===== config.mk =====
export PLATFORM = ihp-sg13g2
export DESIGN_NAME = load_store_unit_flat
export DESIGN_NICKNAME = d
export VERILOG_FILES = /design/src/rtl/lsu_pkg.sv /design/src/rtl/lsu_if.sv /design/src/rtl/lsu_lane_align.sv /design/src/rtl/load_store_unit.sv /design/src/flat_wrapper.sv
export SDC_FILE = /design/constraint.sdc
export NUM_CORES = 1
export LEC_CHECK = 0
export CORE_UTILIZATION = 33
export CTS_CLUSTER_SIZE = 6
export DETAILED_ROUTE_END_ITERATION = 6
export DONT_BUFFER_PORTS = 1
export PLACE_DENSITY = 0.5
export SLEW_MARGIN = 20
export SYNTH_ARGS = -nofsm -noshare
export SYNTH_HDL_FRONTEND = slang
export SYNTH_SLANG_ARGS = --single-unit

===== constraint.sdc =====
create_clock -name clk -period 1.6 [get_ports clk]
set_input_delay 0.08 -clock clk [delete_from_list [all_inputs] [get_ports clk]]
set_output_delay 0.08 -clock clk [all_outputs]
set_load 0.03 [all_outputs]

===== src/rtl/lsu_pkg.sv =====
// Shared encodings for the load/store unit: access sizes, one-hot FSM states,
// byte-lane constants and the alignment rule used when a request is accepted.
package lsu_pkg;

  localparam int WIDTH     = 32;
  localparam int ADDR_W    = 10;
  localparam int WORD_AW   = ADDR_W - 2;
  localparam int BYTE_BITS = 8;
  localparam int HALF_BITS = 16;

  // Byte-address bits that select a lane inside the word; addr[1] alone picks a half.
  localparam int LANE_LSB  = 0;
  localparam int LANE_MSB  = 1;
  localparam int HALF_SEL  = 1;

  typedef enum logic [1:0] {
    SZ_BYTE = 2'b00,
    SZ_HALF = 2'b01,
    SZ_WORD = 2'b10,
    SZ_ILL  = 2'b11
  } size_e;

  localparam int ST_IDLE_BIT  = 0;
  localparam int ST_READ_BIT  = 1;
  localparam int ST_WRITE_BIT = 2;
  localparam int ST_RESP_BIT  = 3;

  typedef enum logic [3:0] {
    ST_IDLE  = 4'b0001,
    ST_READ  = 4'b0010,
    ST_WRITE = 4'b0100,
    ST_RESP  = 4'b1000
  } state_e;

  typedef struct packed {
    logic             we;
    size_e            size;
    logic             sgn;
    logic [1:0]       lane;
    logic [WIDTH-1:0] wdata;
  } req_t;

  function automatic logic is_misaligned(input size_e size, input logic [1:0] lane);
    logic bad;
    case (size)
      SZ_BYTE: bad = 1'b0;
      SZ_HALF: bad = lane[LANE_LSB];
      SZ_WORD: bad = |lane;
      default: bad = 1'b1;
    endcase
    return bad;
  endfunction

endpackage


===== src/rtl/lsu_if.sv =====
// Request/response port of the load/store unit plus its word-wide memory port.
// The master side is the pipeline together with the memory; the slave is the LSU.
interface lsu_if #(
  parameter int WIDTH  = 32,
  parameter int ADDR_W = 10
);

  logic              req_valid;
  logic              req_ready;
  logic              req_we;
  logic [1:0]        req_size;
  logic              req_signed;
  logic [ADDR_W-1:0] req_addr;
  logic [WIDTH-1:0]  req_wdata;

  logic              rsp_valid;
  logic [WIDTH-1:0]  rsp_rdata;
  logic              rsp_misaligned;

  logic              mem_wnr;
  logic [ADDR_W-3:0] mem_address;
  logic [WIDTH-1:0]  mem_in;
  logic [WIDTH-1:0]  mem_out;

  modport master (
    output req_valid, req_we, req_size, req_signed, req_addr, req_wdata,
    input  req_ready, rsp_valid, rsp_rdata, rsp_misaligned,
    input  mem_wnr, mem_address, mem_in,
    output mem_out
  );

  modport slave (
    input  req_valid, req_we, req_size, req_signed, req_addr, req_wdata,
    output req_ready, rsp_valid, rsp_rdata, rsp_misaligned,
    output mem_wnr, mem_address, mem_in,
    input  mem_out
  );

endinterface


===== src/rtl/lsu_lane_align.sv =====
// Combinational byte-lane logic: pulls a sub-word out of a memory word with
// sign/zero extension, and merges store data into a word preserving other lanes.
module lsu_lane_align
  import lsu_pkg::*;
(
  input  logic [WIDTH-1:0] word,
  input  logic [WIDTH-1:0] wdata,
  input  logic [1:0]       lane,
  input  size_e            size,
  input  logic             sgn,
  output logic [WIDTH-1:0] extracted,
  output logic [WIDTH-1:0] merged
);

  logic [4:0]       shamt;
  logic [WIDTH-1:0] shifted;
  logic [WIDTH-1:0] lane_mask;
  logic [WIDTH-1:0] lane_data;

  // Halfword requests only get here with lane[0]=0, so one lane shift serves both sizes.
  assign shamt   = {lane, 3'b000};
  assign shifted = word >> shamt;

  always_comb begin
    extracted = '0;
    case (size)
      SZ_BYTE: extracted = {{(WIDTH-BYTE_BITS){sgn & shifted[BYTE_BITS-1]}},
                            shifted[BYTE_BITS-1:0]};
      SZ_HALF: extracted = {{(WIDTH-HALF_BITS){sgn & shifted[HALF_BITS-1]}},
                            shifted[HALF_BITS-1:0]};
      default: extracted = word;
    endcase
  end

  always_comb begin
    lane_mask = '0;
    lane_data = '0;
    case (size)
      SZ_BYTE: begin
        lane_mask = {{(WIDTH-BYTE_BITS){1'b0}}, {BYTE_BITS{1'b1}}} << shamt;
        lane_data = {{(WIDTH-BYTE_BITS){1'b0}}, wdata[BYTE_BITS-1:0]} << shamt;
      end
      SZ_HALF: begin
        lane_mask = {{(WIDTH-HALF_BITS){1'b0}}, {HALF_BITS{1'b1}}} << shamt;
        lane_data = {{(WIDTH-HALF_BITS){1'b0}}, wdata[HALF_BITS-1:0]} << shamt;
      end
      default: begin
        lane_mask = '1;
        lane_data = wdata;
      end
    endcase
    merged = (word & ~lane_mask) | (lane_data & lane_mask);
  end

endmodule


===== src/rtl/load_store_unit.sv =====
// Load/store unit: one request at a time through IDLE/READ/WRITE/RESP, with
// read-modify-write for sub-word stores and fault detection before any memory cycle.
module load_store_unit
  import lsu_pkg::*;
(
  input logic clk,
  input logic rst_n,
  lsu_if.slave bus
);

  state_e               state_q;
  state_e               state_d;
  req_t                 req_q;
  logic [WIDTH-1:0]     rsp_rdata_q;
  logic                 rsp_misaligned_q;
  logic [WORD_AW-1:0]   mem_address_q;
  logic [WIDTH-1:0]     mem_in_q;
  logic [WIDTH-1:0]     extracted;
  logic [WIDTH-1:0]     merged;
  logic                 fault;
  logic                 word_store;

  assign fault      = is_misaligned(size_e'(bus.req_size), bus.req_addr[LANE_MSB:LANE_LSB]);
  assign word_store = bus.req_we && (bus.req_size == SZ_WORD);

  // Handshake and write strobe are straight flop outputs of the one-hot state.
  assign bus.req_ready      = state_q[ST_IDLE_BIT];
  assign bus.rsp_valid      = state_q[ST_RESP_BIT];
  assign bus.mem_wnr        = state_q[ST_WRITE_BIT];
  assign bus.rsp_rdata      = rsp_rdata_q;
  assign bus.rsp_misaligned = rsp_misaligned_q;
  assign bus.mem_address    = mem_address_q;
  assign bus.mem_in         = mem_in_q;

  lsu_lane_align u_align (
    .word      (bus.mem_out),
    .wdata     (req_q.wdata),
    .lane      (req_q.lane),
    .size      (req_q.size),
    .sgn       (req_q.sgn),
    .extracted (extracted),
    .merged    (merged)
  );

  always_ff @(posedge clk or negedge rst_n) begin
    if (!rst_n) state_q <= ST_IDLE;
    else        state_q <= state_d;
  end

  always_comb begin
    state_d = state_q;
    case (state_q)
      ST_IDLE: begin
        if (bus.req_valid) begin
          if (fault)           state_d = ST_RESP;
          else if (word_store) state_d = ST_WRITE;
          else                 state_d = ST_READ;
        end
      end
      ST_READ:  state_d = req_q.we ? ST_WRITE : ST_RESP;
      ST_WRITE: state_d = ST_RESP;
      ST_RESP:  state_d = ST_IDLE;
      default:  state_d = ST_IDLE;
    endcase
  end

  // Memory-side registers only move on accept (or on the merge in READ), so they
  // stay stable for the whole write cycle and through the response.
  always_ff @(posedge clk or negedge rst_n) begin
    if (!rst_n) begin
      req_q            <= '0;
      rsp_rdata_q      <= '0;
      rsp_misaligned_q <= 1'b0;
      mem_address_q    <= '0;
      mem_in_q         <= '0;
    end else begin
      case (state_q)
        ST_IDLE: begin
          if (bus.req_valid) begin
            req_q.we         <= bus.req_we;
            req_q.size       <= size_e'(bus.req_size);
            req_q.sgn        <= bus.req_signed;
            req_q.lane       <= bus.req_addr[LANE_MSB:LANE_LSB];
            req_q.wdata      <= bus.req_wdata;
            rsp_rdata_q      <= '0;
            rsp_misaligned_q <= fault;
            if (!fault) begin
              mem_address_q <= bus.req_addr[ADDR_W-1:2];
              if (word_store) mem_in_q <= bus.req_wdata;
            end
          end
        end
        ST_READ: begin
          if (req_q.we) mem_in_q    <= merged;
          else          rsp_rdata_q <= extracted;
        end
        default: ;
      endcase
    end
  end

endmodule


===== src/flat_wrapper.sv =====
// flat-port wrapper written by rule: the top's interface ports become plain ports
module load_store_unit_flat import lsu_pkg::*;
  (clk, rst_n, bus_req_valid, bus_req_we, bus_req_size, bus_req_signed, bus_req_addr, bus_req_wdata, bus_req_ready, bus_rsp_valid, bus_rsp_rdata, bus_rsp_misaligned, bus_mem_wnr, bus_mem_address, bus_mem_in, bus_mem_out);
  lsu_if bus_i ();
  input logic clk;
  input logic rst_n;
  input wire logic [$bits(bus_i.req_valid)-1:0] bus_req_valid;
  input wire logic [$bits(bus_i.req_we)-1:0] bus_req_we;
  input wire logic [$bits(bus_i.req_size)-1:0] bus_req_size;
  input wire logic [$bits(bus_i.req_signed)-1:0] bus_req_signed;
  input wire logic [$bits(bus_i.req_addr)-1:0] bus_req_addr;
  input wire logic [$bits(bus_i.req_wdata)-1:0] bus_req_wdata;
  output wire logic [$bits(bus_i.req_ready)-1:0] bus_req_ready;
  output wire logic [$bits(bus_i.rsp_valid)-1:0] bus_rsp_valid;
  output wire logic [$bits(bus_i.rsp_rdata)-1:0] bus_rsp_rdata;
  output wire logic [$bits(bus_i.rsp_misaligned)-1:0] bus_rsp_misaligned;
  output wire logic [$bits(bus_i.mem_wnr)-1:0] bus_mem_wnr;
  output wire logic [$bits(bus_i.mem_address)-1:0] bus_mem_address;
  output wire logic [$bits(bus_i.mem_in)-1:0] bus_mem_in;
  input wire logic [$bits(bus_i.mem_out)-1:0] bus_mem_out;
  assign bus_i.req_valid = bus_req_valid;
  assign bus_i.req_we = bus_req_we;
  assign bus_i.req_size = bus_req_size;
  assign bus_i.req_signed = bus_req_signed;
  assign bus_i.req_addr = bus_req_addr;
  assign bus_i.req_wdata = bus_req_wdata;
  assign bus_req_ready = bus_i.req_ready;
  assign bus_rsp_valid = bus_i.rsp_valid;
  assign bus_rsp_rdata = bus_i.rsp_rdata;
  assign bus_rsp_misaligned = bus_i.rsp_misaligned;
  assign bus_mem_wnr = bus_i.mem_wnr;
  assign bus_mem_address = bus_i.mem_address;
  assign bus_mem_in = bus_i.mem_in;
  assign bus_i.mem_out = bus_mem_out;
  load_store_unit u_core (.clk(clk), .rst_n(rst_n), .bus(bus_i));
endmodule

Yosys cells after proc, flatten, opt, wreduce, memory -nomap -nowiden
Index checks and enable logic that the tools add are counted.
Widths: inputs -> output; s select.
{ "totals": {"register_bits": 115, "input_bits": 81, "out_inout_bits": 76, "word_cells": 59} }
{ "op_classes": {"n_eq_ne": 11, "shift": 5, "muxes": 17, "bitwise_logic": 7, "n_reduce_logical": 9} }
{ "ops": {"columns": ["cell", "n"], "rows": [
  ["$pmux 32 s2", 5],
  ["$mux 32", 6],
  ["$and 32x32->32", 2],
  ["$not 32->32", 1],
  ["$or 32x32->32", 1],
  ["$shl 16x5->32", 1],
  ["$shl 16x5->32 const A", 1],
  ["$shl 8x5->32", 1],
  ["$shl 8x5->32 const A", 1],
  ["$shr 32x5->16", 1],
  ["$mux 4", 3],
  ["$pmux 4 s3", 1],
  ["$ne 2x2->1 const B", 3],
  ["$reduce_and 3->1", 2],
  ["$reduce_and 5->1", 1],
  ["$eq 2x1->1 const B", 2],
  ["$eq 4x1->1 const B", 1],
  ["$eq 4x2->1 const B", 1],
  ["$eq 4x3->1 const B", 1],
  ["$logic_not 2->1", 2],
  ["$ne 2x1->1 const B", 2],
  ["$mux 3", 1],
  ["$pmux 1 s3", 1],
  ["$and 1x1->1", 2],
  ["other kinds (6)", 6]
]} }

Longest topological paths before layout
Gate-level depths: netlist of the first run.
{ "depth": {"word_depth": 7, "ltp_mapped": 8, "mapped_depth_nobuf": 5} }

Modules after synthesis
From an unflattened synthesis of the first run, not the netlist that was laid out.
{ "unflattened": {"cells_unflattened": 610, "area_unflattened_um2": 11818.9} }
{ "modules_own_cells": {"columns": ["mod", "instances", "cells_per_inst", "area_per_inst_um2", "seq_area_each_um2"], "rows": [
  ["load_store_unit", 1, 341, 9106.4, 5633.7],
  ["lsu_lane_align", 1, 269, 2712.6, 0.0]
]} }

Worst setup path before layout of the first run
No wires, ideal clock.
{ "synth_timing": {"path_type": "reg-to-reg", "startpoint": "register u_core.state_q[3]", "endpoint": "register u_core.mem_in_q[16], in the netlist u_core.bus.mem_in[16]", "setup_ns": 0.119, "arrival_time_ns": 1.067, "required_ns": 1.481, "slack_ns": 0.414, "stages_incl_launch_ff": 8, "path_buffers": 3, "synth_period_minus_slack_ns": 1.186, "cell_sequence": "dfrbpq_1 nor4_2 nand4_1 a21o_1 buf_8 buf_16 buf_8 a21o_1"} }
{ "synth_between": {"elab_chain_len": 3, "word_cells_on_any_way": 9, "classes_between": "eq/ne (6); mux (1); reduce/logical (2)"} }
{ "synth_lines": {"columns": ["item", "line", "text"], "rows": [
  ["start, declared", "load_store_unit.sv:11", "state_e state_q;"],
  ["start signal, assigned", "load_store_unit.sv:47", "else state_q <= state_d;"],
  ["$eq 4x2->1 or $eq 4x1->1 (tied branches)", "load_store_unit.sv:77", "case (state_q)"],
  ["$ne 2x1->1 (no line) (tied with other cells)", null, null],
  ["$reduce_and 5->1 (no line)", null, null],
  ["end signal, assigned", "load_store_unit.sv:89", "if (word_store) mem_in_q <= bus.req_wdata;"],
  ["end signal, assigned", "load_store_unit.sv:94", "if (req_q.we) mem_in_q <= merged;"],
  ["end, declared", "load_store_unit.sv:17", "logic [WIDTH-1:0] mem_in_q;"]
]} }
Parallel ways exist; a longest one is shown, timed or not.
A chain may end at the register's enable or synchronous reset.

Worst setup path after layout of the first run
{ "layout_timing": {"startpoint": "register u_core.state_q[0]", "endpoint": "register u_core.mem_in_q[11], in the netlist u_core.bus.mem_in[11]"} }
Same word-level chain as after synthesis.

==> results of run 1 <==
## final cells by class
| type | count | area [um^2] |
|---|---|---|
| multi-input cells | 386 | 4470 |
| fillers | 1914 | 18400 |
| repair buffers | 150 | 1940 |
| flip-flops and latches | 115 | 5630 |
| inverters | 36 | 201 |
| clock buffers | 49 | 1500 |
| clock inverters | 13 | 70.8 |
## Yosys cell counts (7+ instances only)
cell type  instances
dfrbpq_1         115
nand2_1           45
buf_4             11
a22oi_1           43
buf_2             15
nor4_1             7
a221oi_1          51
inv_1             35
a21oi_1           16
mux2_1            55
nor2b_1            9
nand2b_1          26
nor3_1             8
buf_8              8
buf_1             15
nor2_1            17
or2_1              9
o21ai_1           37
a21o_1            37
## worst paths after layout
kind / start / end / cells past startpoint
max: u_core.state_q[0]$_DFFE_PN1P_ / u_core.bus.mem_in[11]$_DFFE_PN0P_ / 6
min: bus_mem_out[8] / u_core.bus.rsp_rdata[8]$_DFFE_PN0P_ / 3
max reg2reg: u_core.state_q[0]$_DFFE_PN1P_ / u_core.bus.mem_in[11]$_DFFE_PN0P_ / 6
min reg2reg: u_core.req_q[29]$_DFFE_PN0P_ / u_core.req_q[29]$_DFFE_PN0P_ / 2
max in group asynchronous: rst_n / u_core.bus.rsp_rdata[19]$_DFFE_PN0P_ / 3
min in group asynchronous: rst_n / u_core.req_q[13]$_DFFE_PN0P_ / 1
## registers in the layout, indices dropped and copies added, names as in the netlist
| register | flops |
|---|---|
| u_core.req_q | 38 |
| u_core.bus.mem_in | 32 |
| u_core.bus.rsp_rdata | 32 |
| u_core.bus.mem_address | 8 |
| u_core.state_q | 4 |
| u_core.bus.rsp_misaligned | 1 |
## timing repair
action | in CTS | in global routing
endpoints found under the setup margin | 0 | 11
endpoints found under the hold margin | 225 | 33
hold buffers | 79 | 3
gates resized for setup | 0 | 2
## routing by layer
| metal | global-route usage | share of wire |
|---|---|---|
| Metal4 | 0 | 0.030 |
| Metal2 | 0.208 | 0.48 |
| Metal5 | 0 | 0.0018 |
| Metal3 | 0.153 | 0.48 |
## power by group through the flow
| stage | Combinational (mW) | Clock [mW] | Sequential [mW] |
|---|---|---|---|
| after floorplan | 2.14 | 0 | 6.28 |
| after global placement | 2.52 | 0 | 6.61 |
| after detailed placement | 2.57 | 0 | 6.61 |
| after CTS | 2.72 | 4.20 | 6.60 |
| after global routing | 3.07 | 4.36 | 6.69 |
| final | 2.82 | 4.17 | 6.56 |
## cell families (layout without fill, tap and decap cells)
group | after synthesis | in the layout | synth area share
DFF | 115 | 115 | 0.515
AOI/OAI and AO/OA | 186 | 186 | 0.200
and+or+nand+nor | 145 | 145 | 0.117
buffers and inverters | 86 | 248 | 0.0768
muxes | 55 | 55 | 0.0912
## metrics by stage
step           area [um^2]  total power [mW]  cells
2_1_floorplan        10900              8.42    587
3_3_place_gp         10800              9.13    605
3_5_place_dp         10800              9.18    605
4_1_cts              13700              13.5    746
5_1_grt              13800              14.1    749
6_report             13800              13.6    749
## critical path: cells and delay by family (launching register included)
family                 cells  cell delay, ns
AO/OA/AOI/OAI              3            0.57
AND/OR/NAND/NOR            2            0.39
buffers and inverters      1            0.17
flip-flops                 1            0.24
==> metrics.md, run 1 <==
| Metric | Value |
|---|---|
| Synth unique cells | 30 |
| Crit-path cells | nor4_2, nand4_1, a21o_2, buf_1, a221oi_1, a21o_1 |
| Tmin final | 1.49 ns |
| TritonCTS clock tree | done |
| Setup slack on the worst flop-to-flop path | 0.11 ns |
| Failing checks | fanout limit |
| Mapped Area | 0.0109 mm^2 |
| Input/output buffers | 0 |
| Sequential share of power | 0.484 |
| Switch Pwr | 3.86 mW |
| DRC Markers | 0 |
| First-pass GRT wire length | 45,900 um |
| H-tree levels | 5 |
| Clk root buf | buf_8 |
| Switching share of total power | 0.285 |
| Register area share after synthesis | 0.515 |
| Die W | 217 um |
| Via Count | 5,424 |
| Antenna violations before repair | 0 |
| Worst hold path type | input pin to flop |
| Antenna viol nets, final | 0 |
| CTS Sinks | 115 |
| RSZ-0062 raised after global routing | no |
| Pre-CTS setup slack | 0.0935 ns |
| Final WS setup | 0.112 ns |
| Clock share of power | 0.307 |
| Top cells by area, synth | dfrbpq_1, mux2_1, a221oi_1 |
| Routed vias/inst | 7.24 |
| IO Pins | 157 |
| P_leak | 1260 nW |
| Routed Metal3 length | 15,500 um |
| Synth Net Count | 668 |
| Slowest stage cell, crit path | a21o_2 |
| Hold_ws | 0.00788 ns |
| Internal cell power | 9.69 mW |
| Area Growth Syn to Fin | 26.3% |
| Tapcell Cnt | 0 |
| Final core occ | 0.429 |
| Synth Instances | 587 |
| DR iter-0 viols | 466 |
| Max Slew Vio Count | 0 |
| CP Capture Type | flop |
| Final Hold Fails | 0 |
| Commonest cells after routing, fill and taps aside | dfrbpq_1, dlygate4sd3_1, buf_1 |
| Total routed wirelength | 31,900 um |
| CTS Buffer Depth | 3 |
| Detail Placement HPWL | 22,800 um |
| Die area | 0.0471 mm^2 |
| DR pass1 iterations | 5 |
| Crit Path Max Fanout | 8 |
| Worst VDD drop | 18,300 uV |
| Pwr per Cell Area | 980 mW/mm^2 |
| Largest net degree at the start of global routing | 116 |
| Fraction of layout cells with a size suffix above 1 | 0.0948 |
| Yosys top cell area share | 0.515 |
| Routability congestion estimate | 0.569 |
| Outcome | finished, violations left |
| Total gr overflow | 0 |
| Antenna diodes | 0 |
| Commonest non-fill, non-tap cell in the layout | dfrbpq_1 |
| Core region area | 0.0322 mm^2 |
| Rel. slew slack | 0.714 |
| Rows | 47 |
| Critical path class | flop to flop |
| Period utilisation layout | 0.930 |
| Clock slew at reported path FFs | 0.03 ns |
| Max-fanout violation count | 4 |
| Peak Freq | 0.672 GHz |
| Worst slew pin tran | 0.717 ns |
| Number of global-route vias before repair | 5,561 |
| Layout net count | 819 |
| Final setup violation count | 0 |
| Metal4 WL | 955 um |
| Crit start category | flop |
| Starting Density | 0.339 |
| TritonCTS buffer count | 49 |
| Metal2 WL | 15,400 um |
| Ys Warns | 1 |
| Combinational fraction of design power | 0.208 |
| DR WL/cell | 42.6 um |
| Mean Syn Cell Area | 18.6 um^2 |
| Crit path arrival time | 1.74 ns |
| Post-CTS setup buffers | 0 |
| Clock Skews | 0.00591 ns |
| Ys flop type | dfrbpq_1 |
| Flop and latch count out of synthesis | 115 |
| Slowest stage delay, CP | 0.25 ns |
| Setup TNS Final | 0 ns |
| Skew-Pair Late Insertion Delay | 0.37 ns |
| Total track usage | 0.0889 |
| Largest area contributor in the netlist | dfrbpq_1 |
| Maxcap violations | 0 |
| WP data required | 1.85 ns |
| Die Y | 217 um |
No activity file was read; power rests on OpenSTA's default activity.
==> run 2: changes to the inputs <==
--- a/config.mk
+++ b/config.mk
@@ -6,6 +6,7 @@
 export NUM_CORES = 1
 export LEC_CHECK = 0
 export CORE_UTILIZATION = 33
+export CTS_BUF_LIST = sg13g2_buf_4 sg13g2_buf_8
 export CTS_CLUSTER_SIZE = 6
 export DETAILED_ROUTE_END_ITERATION = 6
 export DONT_BUFFER_PORTS = 1
@@ -13,4 +14,5 @@
 export SLEW_MARGIN = 20
 export SYNTH_ARGS = -nofsm -noshare
 export SYNTH_HDL_FRONTEND = slang
+export SYNTH_HIERARCHICAL = 1
 export SYNTH_SLANG_ARGS = --single-unit
==> metrics.md, run 2 <==
| Metric | Value |
|---|---|
| Worst VDD drop | 12,600 uV |
| Switch Pwr | 4.08 mW |
| Ys Warns | 5 |
| IO Pins | 157 |
| Filler cell count | 2,106 |
| Max Slew Vio Count | 0 |
| DRC Markers | 0 |
| Total gr overflow | 0 |
| Total routed wirelength | 30,700 um |
| Final WS setup | 0.107 ns |
| Die Y | 224 um |
| Antenna viol nets, final | 0 |
| Critical path class | flop to flop |
| Synth Net Count | 691 |
| Skew-Pair Late Insertion Delay | 0.31 ns |
| Routability congestion estimate | 0.557 |
| CTS Buffer Depth | 3 |
| Largest Register | u_core/req_q |
| Clock share of power | 0.241 |
| Peak Freq | 0.670 GHz |
| Rel. slew slack | 0.775 |
| Mapped Area | 0.0118 mm^2 |
| Detail Placement HPWL | 22,800 um |
| Synth unique cells | 29 |
| Setup TNS Final | 0 ns |
| DR iter-0 viols | 269 |
| Rows | 49 |
| Maxcap violations | 0 |
| Final core occ | 0.403 |
| CTS Sinks | 115 |
| Final setup violation count | 0 |
| Area Growth Syn to Fin | 19.2% |
| Flop and latch count out of synthesis | 115 |
| Layout net count | 835 |
| DR WL/cell | 40.1 um |
| Metal4 WL | 410 um |
| Number of global-route vias before repair | 5,306 |
| Die W | 224 um |
| Largest area contributor in the netlist | dfrbpq_1 |
| CP Capture Type | flop |
| Tmin final | 1.49 ns |
| Worst hold path type | input pin to asynchronous set/reset pin |
| Clock Skews | 0.0143 ns |
| Commonest cells after routing, fill and taps aside | mux2_1, dfrbpq_1, dlygate4sd3_1 |
| Most common cell in the netlist | mux2_1 |
| Max reg flops | 38 |
| Starting Density | 0.338 |
| Clock slew at reported path FFs | 0.02 ns |
| P_leak | 1410 nW |
| WP data required | 1.79 ns |
| Period utilisation layout | 0.933 |
| Worst slew pin tran | 0.565 ns |
| Antenna violations before repair | 0 |
| Internal cell power | 9.66 mW |
| Antenna diodes | 0 |
| Top cells by area, synth | dfrbpq_1, mux2_1, a22oi_1 |
| Max-fanout violation count | 3 |
| Yosys top cell area share | 0.477 |
| Via Count | 5,097 |
| Crit start category | flop |
| Commonest non-fill, non-tap cell in the layout | mux2_1 |
| Design Power | 13.7 mW |
| Switching share of total power | 0.297 |
| Mean Syn Cell Area | 19.4 um^2 |
| Die area | 0.0503 mm^2 |
| Combinational fraction of design power | 0.288 |
| Clk root buf | buf_8 |
| Synth Instances | 610 |
| Final Hold Fails | 42 |
| Outcome | finished, violations left |
| Crit Path Max Fanout | 8 |
| Sequential share of power | 0.471 |
| RSZ-0062 raised after global routing | no |
| Metal2 WL | 14,700 um |
| Register area share after synthesis | 0.477 |
| First-pass GRT wire length | 43,700 um |
| Fraction of layout cells with a size suffix above 1 | 0.108 |
| Pwr per Cell Area | 975 mW/mm^2 |
| Core region area | 0.0349 mm^2 |
| Input/output buffers | 0 |
| Tapcell Cnt | 0 |
| Hold_ws | -0.0918 ns |
| H-tree levels | 5 |
| Most frequent cells after synthesis | mux2_1, dfrbpq_1, a22oi_1 |
| TritonCTS clock tree | done |
| Pre-CTS setup slack | 0.116 ns |
| TritonCTS buffer count | 49 |
| Routed vias/inst | 6.66 |
| Largest net degree at the start of global routing | 84 |
| Ys flop type | dfrbpq_1 |
| Total track usage | 0.0791 |
| Failing checks | hold timing, fanout limit |
| DR pass1 iterations | 4 |
| Crit path arrival time | 1.68 ns |
| Routed Metal3 length | 15,500 um |
run 2: worst paths after layout:
check | startpoint | endpoint | slack [ns] | cells after the start
min in group clk | bus_req_wdata[8] | u_core/bus.mem_in[8]$_DFFE_PN0P_ | 0.03 | 2
worst min register to register | u_core/req_q[23]$_DFFE_PN0P_ | u_core/req_q[23]$_DFFE_PN0P_ | 0.32 | 1
worst max-delay path | u_core/state_q[0]$_DFFE_PN1P_ | u_core/bus.mem_in[31]$_DFFE_PN0P_ | 0.11 | 6
max in group asynchronous | rst_n | u_core/bus.rsp_rdata[16]$_DFFE_PN0P_ | 0.79 | 1
worst min-delay path | rst_n | u_core/bus.mem_in[14]$_DFFE_PN0P_ | -0.09 | 0
worst max register to register | u_core/state_q[0]$_DFFE_PN1P_ | u_core/bus.mem_in[31]$_DFFE_PN0P_ | 0.11 | 6
run 2: worst max-delay path, stage by stage, from the launching register on:
cell and delay, ns:
dfrbpq_1 0.23, nor4_2 0.26, nand4_1 0.17, o21ai_1 0.15, buf_8 0.11, buf_1 0.22
mux2_2 0.23
run 2: cell type report:
type,instances,area (um^2),share of cell area
multi-input cells,425,5470,0.388
repair buffers,133,1600,0.114
inverters,30,165,0.0117
clock inverters,13,70.8,0.00502
clock buffers,49,1160,0.0820
flip-flops and latches,115,5630,0.400
run 2: cells by family (layout without fill, tap and decap cells):
group / Yosys count / after routing / share of synthesized area
buf+inv: 70 / 225 / 0.0613
flops: 115 / 115 / 0.477
mux: 162 / 162 / 0.249
simple gates: 135 / 135 / 0.101
compound gates: 128 / 128 / 0.112
run 2: stage by stage:
| stage | std cells | area (um^2) |
|---|---|---|
| after floorplan | 610 | 11800 |
| after global placement | 636 | 11800 |
| after detailed placement | 636 | 11800 |
| after CTS | 752 | 13900 |
| after global routing | 765 | 14100 |
| final | 765 | 14100 |
run 2: timing repair:
item,CTS,global route
hold buffers,54,8
setup buffers,0,0
endpoints found under the hold margin,106,7
setup endpoints to repair,0,1
resized for setup,0,1
run 2: power by group through the flow:
stage          registers (mW)  logic [mW]  clock network (mW)
3_5_place_dp             6.50        3.79                   0
2_1_floorplan            6.21        3.12                   0
4_1_cts                  6.50        3.91                3.35
3_3_place_gp             6.51        3.73                   0
5_1_grt                  6.59        4.33                3.50
6_report                 6.47        3.96                3.31
run 2: layer usage:
layer   share of wire  track usage
Metal2           0.48        0.179
Metal3           0.51        0.141
Metal4          0.013     0.000346
Metal5         0.0015            0
